File: src/rtl/reg_apb_slv.sv
// APB register slave. It provides zero-wait writes and two-cycle registered reads.
// It strobes NREG external registers and holds an internal sticky status / mask / irq block.
module reg_apb_slv #(
  parameter int unsigned NREG = 8,
  parameter int unsigned DW   = 32,
  parameter int unsigned PAW  = 8
) (
  input  logic               clk,
  input  logic               rst_n,
  input  logic               psel,
  input  logic               penable,
  input  logic               pwrite,
  input  logic [PAW-1:0]     paddr,
  input  logic [DW-1:0]      pwdata,
  output logic [DW-1:0]      prdata,
  output logic               pready,
  output logic               pslverr,
  output logic [NREG-1:0]    w_en,
  output logic [DW-1:0]      w_dat,
  input  logic [NREG*DW-1:0] r_dat,
  input  logic [DW-1:0]      sts_set,
  output logic               irq
);

  localparam int unsigned    IW      = PAW - 2;
  localparam logic [IW-1:0]  StsIdx  = IW'(NREG);
  localparam logic [IW-1:0]  MaskIdx = IW'(NREG + 1);

  typedef enum logic [1:0] {
    StIdle,
    StRdWait,
    StRdDone
  } state_e;

  state_e        state_q, state_d;
  logic [DW-1:0] prdata_q, prdata_d;
  logic [DW-1:0] sts_q, sts_d;
  logic [DW-1:0] mask_q, mask_d;
  logic          rd_err_q, rd_err_d;
  logic          irq_q;

  logic [IW-1:0] widx;
  logic          addr_err;
  logic          access;
  logic [DW-1:0] rd_data;
  logic [DW-1:0] clr;

  assign widx     = paddr[PAW-1:2];
  assign addr_err = (paddr[1:0] != 2'b00) || (widx > MaskIdx);
  // Gated by rst_n so that no strobe or wait state leaks out while reset is held.
  assign access   = psel & penable & rst_n;

  always_comb begin
    rd_data = '0;
    for (int unsigned i = 0; i < NREG; i++) begin
      if (widx == IW'(i)) begin
        rd_data = r_dat[i*DW +: DW];
      end
    end
    if (widx == StsIdx) begin
      rd_data = sts_q;
    end
    if (widx == MaskIdx) begin
      rd_data = mask_q;
    end
    if (addr_err) begin
      rd_data = '0;
    end
  end

  always_comb begin
    state_d  = state_q;
    prdata_d = prdata_q;
    rd_err_d = rd_err_q;
    mask_d   = mask_q;
    clr      = '0;
    w_en     = '0;
    pready   = 1'b1;
    pslverr  = 1'b0;

    unique case (state_q)
      StIdle: begin
        if (access && pwrite) begin
          pslverr = addr_err;
          if (!addr_err) begin
            for (int unsigned i = 0; i < NREG; i++) begin
              w_en[i] = (widx == IW'(i));
            end
            if (widx == StsIdx) begin
              clr = pwdata;
            end
            if (widx == MaskIdx) begin
              mask_d = pwdata;
            end
          end
        end else if (access && !pwrite) begin
          pready   = 1'b0;
          prdata_d = rd_data;
          rd_err_d = addr_err;
          state_d  = StRdWait;
        end
      end
      StRdWait: begin
        pslverr = rd_err_q;
        state_d = StRdDone;
      end
      StRdDone: begin
        state_d = StIdle;
      end
      default: begin
        state_d = StIdle;
      end
    endcase

    // Set wins over a same-cycle W1C clear.
    sts_d = (sts_q & ~clr) | sts_set;
  end

  always_ff @(posedge clk or negedge rst_n) begin
    if (!rst_n) begin
      state_q  <= StIdle;
      prdata_q <= '0;
      rd_err_q <= 1'b0;
      sts_q    <= '0;
      mask_q   <= '0;
      irq_q    <= 1'b0;
    end else begin
      state_q  <= state_d;
      prdata_q <= prdata_d;
      rd_err_q <= rd_err_d;
      sts_q    <= sts_d;
      mask_q   <= mask_d;
      irq_q    <= |(sts_d & mask_q);
    end
  end

  assign prdata = prdata_q;
  assign w_dat  = pwdata;
  assign irq    = irq_q;

endmodule
File: config.mk
export PLATFORM = ihp-sg13g2
export DESIGN_NAME = reg_apb_slv
export DESIGN_NICKNAME = d
export VERILOG_FILES = /design/src/rtl/reg_apb_slv.sv
export SDC_FILE = /design/constraint.sdc
export NUM_CORES = 1
export LEC_CHECK = 0
export ABC_AREA = 1
export BUFFER_PORTS_ARGS = -buffer_cell sg13g2_buf_2
export CAP_MARGIN = 20
export CORE_ASPECT_RATIO = 0.75
export CORE_MARGIN = 35
export CORE_UTILIZATION = 51
export DETAILED_ROUTE_END_ITERATION = 10
export PLACE_DENSITY = 0.89
export SYNTH_ARGS = -nofsm -noshare
export SYNTH_HDL_FRONTEND = slang
export SYNTH_SLANG_ARGS = --single-unit
File: constraint.sdc
create_clock -name clk -period 3.1 [get_ports clk]
set_input_delay 0.155 -clock clk [delete_from_list [all_inputs] [get_ports clk]]
set_output_delay 0.155 -clock clk [all_outputs]
set_load 0.02 [all_outputs]
## Word level (Yosys, flattened, before mapping)

Cells that the tools add are included.

- Register bits: 100
- Bits of input ports: 333
- Logic and storage cells: 64

- $lt $le $gt $ge: 1
- Eq/ne operators: 12
- Multiplexer cells: 26
- Bitwise logic cells: 8
- Reductions and logical operators: 11

Operator list:

| kind | count |
|---|---|
| 32-bit two-way mux | 15 |
| 32-bit bitwise AND | 2 |
| 32-bit NOT | 1 |
| 32-bit OR | 1 |
| 32-bit OR reduction | 1 |
| 6-bit by 3-bit == test with 1-bit output (second input constant) | 4 |
| 8-bit two-way mux | 3 |
| 6-bit by 2-bit == test with 1-bit output (second input constant) | 2 |
| 6-bit by 4-bit == test with 1-bit output (second input constant) | 2 |
| 6-bit by 1-bit == test with 1-bit output (second input constant) | 1 |
| 6-bit by 4-bit greater-than comparator with 1-bit output (second input constant) | 1 |
| 6-bit zero test | 1 |
| 1-bit two-way mux | 4 |
| 2-bit two-way mux | 2 |
| 2-bit != test (second input constant) | 2 |
| 2-bit case mux with 2 select lines | 1 |
| 4-bit AND reduction | 1 |
| 3-bit AND reduction | 1 |
| 1-bit bitwise AND | 2 |
| 2-bit by 1-bit == test with 1-bit output (second input constant) | 1 |
| 1-bit logical AND | 2 |
| 2-bit zero test | 1 |
| 1-bit NOT | 2 |
| 1-bit case mux with 2 select lines | 1 |
| other kinds (4) | 4 |

## Longest topological paths before layout

Gate-level depths: netlist of the first run.

- Depth after elaboration: 12
- Depth in mapped cells: 16

## Worst setup path before layout of the first run

Ideal clock, no wire load.

- Path kind: flip-flop to flip-flop
- Start: register state_q[1]
- End: register irq_q (netlist: irq)
- Arrival time: 1148 ps
- Path slack: 1833 ps
- Stages on the path, launching flop included: 15
- Buffers on the path: 2
- Clock period less this slack: 1267 ps
- Cell sequence: dfrbpq_1 > nor2_2 > nand2_1 > nor2_2 > nand2_2 > nor2b_2 > buf_8 > buf_16 > a21oi_2 > o21ai_1 > nand2_2 > nor2_2 > nand2_2 > nor2_2 > nand2_2

- Longest elaborated chain between the ends: 7

Ends and longest elaborated chain:

| item | RTL line | source |
|---|---|---|
| from (decl) | 35 | `state_e state_q, state_d;` |
| from (signal assigned) | 121 | `state_q <= StIdle;` |
| from (signal assigned) | 128 | `state_q <= state_d;` |
| 2-bit zero test | 81 | `unique case (state_q)` |
| 32-bit two-way mux | 81 |  |
| 32-bit NOT | 116 | `sts_d = (sts_q & ~clr) \| sts_set;` |
| 32-bit bitwise AND | 116 |  |
| 32-bit OR | 116 |  |
| 32-bit bitwise AND | 133 | `irq_q <= \|(sts_d & mask_q);` |
| 32-bit OR reduction | 133 |  |
| to (signal assigned) | 133 |  |
| to (decl) | 40 | `logic irq_q;` |

Every way passes these cells.
A chain may end at the register's enable or synchronous reset.

## Worst setup path after layout of the first run

Ends and elaborated chain as after synthesis.

==> results of run 1 <==
-- through the flow --
step                      setup slack (ns)  hold slack, ns  utilization, %  instance area [um2]
after global placement                1.17           0.258            68.1                15300
after CTS                             1.17          0.0148            71.7                16100
after global routing                  1.03          0.0147            71.7                16100
after floorplan                       1.83           0.248               -                11800
final                                 1.15          0.0391            71.7                16100
after detailed placement              1.07           0.278            68.1                15300
-- cell usage after synthesis (all sizes together) --
master  count  area, um2
nand2     184       1610
dfrbpq    100       4900
buf        78        731
inv        68        370
a22oi      63        683
nor2       57        479
a221oi     53        769
nor2b      44        406
o21ai      43        390
nand4      33        359
nand2b     26        367
a21oi      22        232
mux2       18        327
nand3       6       54.4
or2         6       54.4
and2        4       36.3
a21o        1       12.7
nor3        1       9.07
-- worst paths after layout --
path / endpoint / slack (ns) / depth (start not counted)
setup / recovery: irq$_DFF_PN0_ / 1.15 / 14
hold / removal: sts_q[24]$_DFF_PN0_ / 0.04 / 2
setup reg to reg: irq$_DFF_PN0_ / 1.15 / 14
hold reg to reg: state_q[1]$_DFFE_PN0P_ / 0.28 / 1
max in group asynchronous: prdata[18]$_DFFE_PN0P_ / 1.75 / 6
min in group asynchronous: mask_q[15]$_DFFE_PN0P_ / 0.13 / 1
-- flip-flops by register name, summed over array words and instances (netlist names) --
register / count
irq: 1
sts_q: 32
rd_err_q: 1
state_q: 2
mask_q: 32
prdata: 32
-- routing by layer --
metal	wire length (um)	vias up
Metal3	24200	427
Metal5	333	-
Metal1	-	3705
Metal4	2940	22
Metal2	23500	3731
-- critical path: cells and delay by family, from the launching register on --
kind,cells,cell delay (ns)
and+or+nand+nor,10,0.87
buffers and inverters,2,0.48
AOI/OAI and AO/OA,2,0.29
DFF,1,0.19
-- kinds of logic after synthesis --
group	count (synthesis)
buffers and inverters	146
and+or+nand+nor	361
DFF	100
muxes	18
AOI/OAI and AO/OA	182
-- power by group --
group	internal, W	switching, W
registers	0.00171	0.0000140
logic	0.000181	0.000175
clock network	0.000784	0.000399
-- area by class of cell --
cell class              count  share of cell area [%]
clock buffers              17                    4.64
clock inverters            12                   0.404
inverters                  68                    2.29
multi-input cells         561                    35.9
flip-flops and latches    100                    30.3
repair buffers            486                    26.5
==> impl_metrics.json, run 1 <==
{
  "run_status": "finished, violations left",
  "violations": "fanout limit",
  "tns_ns": 0,
  "cp_max_fo": 8,
  "hold_buffers": 0,
  "viasPerCell": 6.34,
  "dp.cells": 1215,
  "antenna_left": 0,
  "netlist_area_mm2": 0.0118,
  "critical_path_class": "register to register",
  "drt_wl_total_mm": 50.9,
  "drv_fanout": 1,
  "die_h_um": 202,
  "cp_data_required_time_ns": 3.28,
  "period_share_pct": 63.0,
  "syn_nets": 1140,
  "grt_pass1_vias": 7885,
  "synth-xor-area-share_pct": 0,
  "tritoncts": "built",
  "crit_top_cell": "nor2_2",
  "postCtsSetupRepairBufs": 0,
  "areaGrowthSynthToFinish_pct": 37.0,
  "final_cells": 1244,
  "min_period_ns": 1.95,
  "syn_area_per_cell_um2": 14.6,
  "htreeDepth": 4,
  "clk_latency_ns": 0.30,
  "maxSlewViolCount": 0,
  "antennaDiodeCount": 0,
  "multi_input_area_mm2": 0.00579,
  "grt_max_degree": 17,
  "hold_path_class": "input pin to register",
  "antenna_found_initial": 0,
  "ys_warn_count": 1,
  "ys_ff_latch": 100,
  "end_kind": "register",
  "io_pins": 408,
  "ys_seq_area_share_pct": 41.6,
  "die_w_um": 246,
  "p_per_area_mw_per_mm2": 202,
  "grt_util_metal2_pct": 29.6,
  "cp_slowest_cell": "buf_1",
  "dpl.hpwl_mm": 44.3,
  "regArea_mm2": 0.00490,
  "gr-total-overflow": 0,
  "p_leak_nw": 519,
  "hold_start": "sts_set[24]",
  "cts_sinks": 100,
  "max_slew_margin_pct": 78.6,
  "place_congestion": 0.656,
  "syn_inst": 807,
  "yosysUniqueCellTypes": 27,
  "layout.nets": 1567,
  "dr.pass1.iters": 5,
  "cts_made_buffers": 17,
  "cap_violations": 0,
  "crit_start": "state_q[1]$_DFFE_PN0P_",
  "grt_pass1_wl_mm": 69.8,
  "clkTransAtPathRegs_ns": 0.03,
  "worst_pin_slew_ns": 0.536,
  "total_power_w": 0.00326,
  "crit-reg2reg-launch": "state_q[1]$_DFFE_PN0P_",
  "wl_per_cell_um": 41.0,
  "hold_viol": 0,
  "cts_root_buf": "buf_8",
  "tap_cells": 0,
  "drive_gt1_share_pct": 44.3,
  "setup_violations": 0,
  "worstSetupStartpointType": "register",
  "synth_comb_area_leader": "simple AND/OR/NAND/NOR gates",
  "cts_resized": 0,
  "grt_use_total_pct": 13.0,
  "slowest_delay_ns": 0.27,
  "die-area_mm2": 0.0495,
  "final_cell_mix": "buf_2 (408), nand2_1 (109), dfrbpq_1 (100)",
  "initial_utilization_pct": 52.4,
  "synth_simple_gate_area_share_pct": 28.6,
  "core.rowCount": 34,
  "fin_skew_ns": 0.00567,
  "synthMuxAreaShare_pct": 2.77,
  "use_metal4_pct": 0.714,
  "crit_chain": "nor2_2, nand2_1, nor2_2, nand2_2, nor2b_2, buf_1, buf_1, a21oi_2, o21ai_1, nand2_1, nor2_2, nand2_2, nor2_2, nand2_2",
  "ir_drop_uv": 3900,
  "mostFrequentLayoutCell": "buf_2",
  "cp.arrival_ns": 2.13,
  "io_buffers": 407,
  "core_area_mm2": 0.0225,
  "via_count": 7885,
  "rsz0062_at_grt": "false",
  "num-fill-cells": 1099,
  "drcViolationCount": 0,
  "fmax_ghz": 0.512,
  "clockBufferDepth": 2,
  "synth-compound-area-share_pct": 17.7,
  "top_usage_layer": "Metal2",
  "drtIter0Drc": 699,
  "use_metal3_pct": 22.4
}
(Power assumes the default switching activity.)
==> inputs of run 2 (changes only) <==
--- a/config.mk
+++ b/config.mk
@@ -10,9 +10,9 @@
 export CAP_MARGIN = 20
 export CORE_ASPECT_RATIO = 0.75
 export CORE_MARGIN = 35
-export CORE_UTILIZATION = 51
+export CORE_UTILIZATION = 43
 export DETAILED_ROUTE_END_ITERATION = 10
-export PLACE_DENSITY = 0.89
+export PLACE_DENSITY = 0.79
 export SYNTH_ARGS = -nofsm -noshare
 export SYNTH_HDL_FRONTEND = slang
 export SYNTH_SLANG_ARGS = --single-unit
==> constraint.sdc (replaced) <==
create_clock -name clk -period 1.7 [get_ports clk]
set_input_delay 0.085 -clock clk [delete_from_list [all_inputs] [get_ports clk]]
set_output_delay 0.085 -clock clk [all_outputs]
set_load 0.02 [all_outputs]
==> run 2 against run 1 <==
The run still ends with fanout limit unresolved. Register-to-register slack worse by 0.96 ns. Utilization is 6.7 points lower. Total power is 86% higher. Die area is 13% higher. Hold slack worse by 0.021 ns. Sequential power is 83% higher. Critical endpoint unchanged. Largest power group unchanged. Highest routed layer unchanged.
==> impl_metrics.json, run 2 (synthesis results as in run 1) <==
{
  "run_status": "finished, violations left",
  "violations": "fanout limit",
  "period_share_pct": 88.9,
  "crit-reg2reg-launch": "state_q[1]$_DFFE_PN0P_",
  "total_power_w": 0.00605,
  "final_cell_mix": "buf_2 (424), nand2_1 (109), dfrbpq_1 (100)",
  "hold_path_class": "input pin to register",
  "worstSetupStartpointType": "register",
  "ff2ff_path_depth": 16,
  "tns_ns": 0,
  "cts_made_buffers": 17,
  "drtIter0Drc": 699,
  "antenna_left": 0,
  "grt_pass1_wl_mm": 73.0,
  "worst_pin_slew_ns": 0.453,
  "clk_latency_ns": 0.30,
  "areaGrowthSynthToFinish_pct": 47.4,
  "whs_ns": 0.0176,
  "setup_violations": 0,
  "io_buffers": 407,
  "place_ws_ns": 0.101,
  "regArea_mm2": 0.00490,
  "tritoncts": "built",
  "min_period_ns": 1.51,
  "htreeDepth": 4,
  "multi_input_area_mm2": 0.00579,
  "clockBufferDepth": 2,
  "cts_resized": 0,
  "viasPerCell": 6.27,
  "hold_viol": 0,
  "initial_utilization_pct": 44.1,
  "critical_path_class": "register to register",
  "clkTransAtPathRegs_ns": 0.03,
  "mostFrequentLayoutCell": "buf_2",
  "timing.final.ws_setup_ns": 0.189,
  "rr_endpoint": "irq$_DFF_PN0_",
  "cts_sinks": 100,
  "p_leak_nw": 733,
  "crit_top_cell": "nand2_2",
  "crit_chain": "nor2_2, nand2_1, nor2_2, nand2_2, nor2b_2, buf_1, buf_8, nand2_2, nand2_2, nand2b_2, nand2_1, nand2_2, nor2_2, nand2_2, nor2_2, nand2_2",
  "tap_cells": 0,
  "dp.cells": 1245,
  "core_area_mm2": 0.0267,
  "cp.arrival_ns": 1.69,
  "fin_skew_ns": 0.00542,
  "slowest_delay_ns": 0.19,
  "cts_root_buf": "buf_8",
  "io_pins": 408,
  "wl_per_cell_um": 40.7,
  "ir_drop_uv": 8760,
  "antenna_found_initial": 0,
  "max_slew_margin_pct": 81.9,
  "die_w_um": 261,
  "grt_pass1_vias": 8302,
  "r2r_setup_slack_ns": 0.19,
  "grt_use_total_pct": 12.2,
  "drcViolationCount": 0,
  "drive_gt1_share_pct": 43.8,
  "cp_max_fo": 8,
  "end_kind": "register",
  "die_h_um": 213,
  "gr-total-overflow": 0,
  "drv_fanout": 1,
  "via_count": 8295,
  "antennaDiodeCount": 0,
  "cp_slowest_cell": "dfrbpq_1",
  "place_congestion": 0.643,
  "maxSlewViolCount": 0,
  "core.rowCount": 37,
  "cap_violations": 0,
  "p_per_area_mw_per_mm2": 348,
  "drt_wl_total_mm": 53.9,
  "layout.nets": 1646,
  "num-fill-cells": 1351,
  "rsz0062_at_grt": "false",
  "dr.pass1.iters": 4,
  "dpl.hpwl_mm": 46.0,
  "grt_max_degree": 17,
  "final_cells": 1323,
  "cp_data_required_time_ns": 1.88,
  "crit_end": "irq$_DFF_PN0_",
  "crit_start": "state_q[1]$_DFFE_PN0P_",
  "fmax_ghz": 0.662,
  "die-area_mm2": 0.0557
}
## run 2: cell type report
type,instances,area share [%]
Inverter,68,2.13
Sequential cell,100,28.2
Multi-Input combinational cell,561,33.3
Clock buffer,17,4.31
Timing Repair Buffer,565,31.7
Clock inverter,12,0.376
## run 2: worst min-delay path by stage
stage / startpoint / to / slack [ns] / cells after the start
after floorplan: rst_n / irq$_DFF_PN0_ / 0.18 / 0
after global routing: pwdata[11] / mask_q[11]$_DFFE_PN0P_ / 0.003 / 2
after global placement: state_q[1]$_DFFE_PN0P_ / state_q[1]$_DFFE_PN0P_ / 0.26 / 1
after detailed placement: sts_set[19] / sts_q[19]$_DFF_PN0_ / 0.27 / 2
after CTS: pwdata[23] / mask_q[23]$_DFFE_PN0P_ / 0.0005 / 2
final: pwdata[22] / mask_q[22]$_DFFE_PN0P_ / 0.02 / 2
## run 2: per-layer routing
metal / wire [um] / part of all wire [%] / track usage (%) / up-vias
Metal1: - / - / - / 3862
Metal5: 32 / 0.059 / 0 / -
Metal2: 25700 / 48 / 28.8 / 3990
Metal4: 2950 / 5.5 / 0.146 / 8
Metal3: 25200 / 47 / 20.7 / 435
## run 2: timing repair
| item | in CTS | in global routing |
|---|---|---|
| hold endpoints to repair | 49 | 0 |
| hold buffers | 49 | 0 |
| setup buffers | 0 | 0 |
## run 2: critical path: cells and delay by family, from the launching register on
family,cells,cell delay [ns]
buffers and inverters,2,0.30
flip-flops,1,0.19
AND/OR/NAND/NOR,14,0.90
## run 2: metrics by stage
stage          util, %  cell area (um2)
2_1_floorplan        -            11800
3_3_place_gp      59.0            15800
3_5_place_dp      59.0            15800
4_1_cts           65.0            17400
5_1_grt           65.0            17400
6_report          65.0            17400
## run 2: power by group
| group | total (W) | switching, W | internal, W |
|---|---|---|---|
| clock network | 0.00218 | 0.000750 | 0.00143 |
| registers | 0.00314 | 0.0000243 | 0.00311 |
| logic | 0.000737 | 0.000341 | 0.000396 |
| total | 0.00605 | 0.00111 | 0.00494 |
==> inputs of run 3 (changes only) <==
--- a/config.mk
+++ b/config.mk
@@ -13,6 +13,7 @@
 export CORE_UTILIZATION = 43
 export DETAILED_ROUTE_END_ITERATION = 10
 export PLACE_DENSITY = 0.79
+export REMOVE_ABC_BUFFERS = 1
 export SYNTH_ARGS = -nofsm -noshare
 export SYNTH_HDL_FRONTEND = slang
 export SYNTH_SLANG_ARGS = --single-unit
==> run 3 against run 2 <==
The flow still finishes with violations (fanout limit). Sequential share of layout area about the same. First-iteration DRC count down 8.4%. Maximum frequency down 1.8%. Total power down 0.33%. Cell count down 0.23%. Sequential power about the same. Die area unchanged. Global-route usage down 0.66 points. Count of clock-buffer cells in the layout unchanged. Clock skew about the same. Utilization about the same. Critical path type unchanged.
==> impl_metrics.json, run 3 (synthesis results as in run 1) <==
{
  "run_status": "finished, violations left",
  "violations": "fanout limit",
  "antenna_found_initial": 0,
  "hold_viol": 0,
  "slowest_delay_ns": 0.18,
  "cp_max_fo": 8,
  "cp_data_required_time_ns": 1.88,
  "core_area_mm2": 0.0267,
  "drt_wl_total_mm": 51.4,
  "gr-total-overflow": 0,
  "drcViolationCount": 0,
  "cts_root_buf": "buf_8",
  "hold_path_class": "input pin to register",
  "clk_latency_ns": 0.30,
  "drtIter0Drc": 640,
  "fin_skew_ns": 0.00506,
  "rsz0062_at_grt": "false",
  "max_slew_margin_pct": 85.4,
  "grt_max_degree": 17,
  "p_leak_nw": 730,
  "die_h_um": 213,
  "dpl.hpwl_mm": 43.3,
  "dr.pass1.iters": 5,
  "dp.cells": 1235,
  "wl_per_cell_um": 39.0,
  "worst_pin_slew_ns": 0.366,
  "crit_chain": "nor2_2, nand2_1, nor2_2, nand2_2, nor2b_2, buf_2, buf_2, a21oi_2, o21ai_1, nand2_2, nor2_2, nand2_2, nor2_2, nand2_2",
  "cts_made_buffers": 17,
  "post-route-util_pct": 65.1,
  "clkTransAtPathRegs_ns": 0.03,
  "period_share_pct": 90.5,
  "drv_fanout": 1,
  "min_period_ns": 1.54,
  "setup_violations": 0,
  "tap_cells": 0,
  "end_kind": "register",
  "cap_violations": 0,
  "layout.nets": 1643,
  "grt_use_total_pct": 11.6,
  "rr_endpoint": "irq$_DFF_PN0_",
  "final_cell_mix": "buf_2 (421), nand2_1 (109), dfrbpq_1 (100)",
  "core.rowCount": 37,
  "whs_ns": 0.0182,
  "clockBufferDepth": 2,
  "grt_pass1_vias": 8059,
  "antennaDiodeCount": 0,
  "viasPerCell": 6.09,
  "worstSetupStartpointType": "register",
  "grt_pass1_wl_mm": 69.4,
  "drive_gt1_share_pct": 43.6,
  "io_buffers": 407,
  "mostFrequentLayoutCell": "buf_2",
  "areaGrowthSynthToFinish_pct": 47.4,
  "cp_slowest_cell": "dfrbpq_1",
  "maxSlewViolCount": 0,
  "final_cells": 1320,
  "p_per_area_mw_per_mm2": 347,
  "hold_start": "pwdata[11]",
  "postCtsSetupRepairBufs": 0,
  "via_count": 8043,
  "fmax_ghz": 0.650,
  "r2r_setup_slack_ns": 0.16,
  "whs_path_depth": 2,
  "crit-reg2reg-launch": "state_q[1]$_DFFE_PN0P_",
  "ir_drop_uv": 7280,
  "ff2ff_path_depth": 14,
  "io_pins": 408,
  "cp.arrival_ns": 1.72,
  "cts_resized": 0,
  "htreeDepth": 4,
  "tritoncts": "built",
  "critical_path_class": "register to register",
  "antenna_left": 0,
  "cts_sinks": 100,
  "die_w_um": 261,
  "initial_utilization_pct": 44.1,
  "holdPathEnd": "mask_q[11]$_DFFE_PN0P_",
  "place_congestion": 0.638,
  "die-area_mm2": 0.0557
}
[run 3: metrics by stage]
step	setup WS [ns]	total power, W	area, um2	setup TNS [ns]
after floorplan	-0.586	0.00332	11100	-23.45
after detailed placement	0.130	0.00380	15700	0
after global placement	0.173	0.00379	15700	0
after CTS	0.171	0.00604	17400	0
after global routing	0.0591	0.00618	17400	0
final	0.161	0.00603	17400	0
[run 3: final cells by class]
class	instances	area, um2
fillers	1358	9340
multi-input cells	561	5790
repair buffers	562	5510
flip-flops and latches	100	4900
clock buffers	17	749
inverters	68	370
clock inverters	12	65.3
[run 3: metal layers]
metal / wire length [um] / GRT usage [%] / up-vias
Metal1: - / - / 3853
Metal2: 24400 / 26.1 / 3817
Metal3: 24600 / 20.3 / 362
Metal4: 2390 / 0.453 / 11
Metal5: 51 / 0 / -
[run 3: how the worst max path moves through the flow]
stage                           start                      to  slack [ns]  depth (start not counted)
3_5_place_dp                    rst_n           irq$_DFF_PN0_        0.13                         14
6_report       state_q[1]$_DFFE_PN0P_           irq$_DFF_PN0_        0.16                         14
4_1_cts        state_q[1]$_DFFE_PN0P_           irq$_DFF_PN0_        0.17                         14
2_1_floorplan                paddr[6]           irq$_DFF_PN0_       -0.59                         11
5_1_grt        state_q[1]$_DFFE_PN0P_           irq$_DFF_PN0_        0.06                         14
3_3_place_gp                 paddr[6]  prdata[11]$_DFFE_PN0P_        0.17                         10
[run 3: repair_timing]
item / 4_1_cts / 5_1_grt
hold endpoints to repair: 56 / 0
hold buffers: 56 / 0
setup endpoints to repair: 0 / 0
[run 3: power by group]
group | switching (W) | internal [W] | total (W)
sequential | 0.0000237 | 0.00311 | 0.00314
clock | 0.000734 | 0.00143 | 0.00216
combinational | 0.000330 | 0.000402 | 0.000732
total | 0.00109 | 0.00494 | 0.00603
[run 3: critical path: cells and delay by family (launching register included)]
family	cells	cell delay, ns
AO/OA/AOI/OAI	2	0.22
flip-flops	1	0.18
AND/OR/NAND/NOR	10	0.71
buffers and inverters	2	0.30
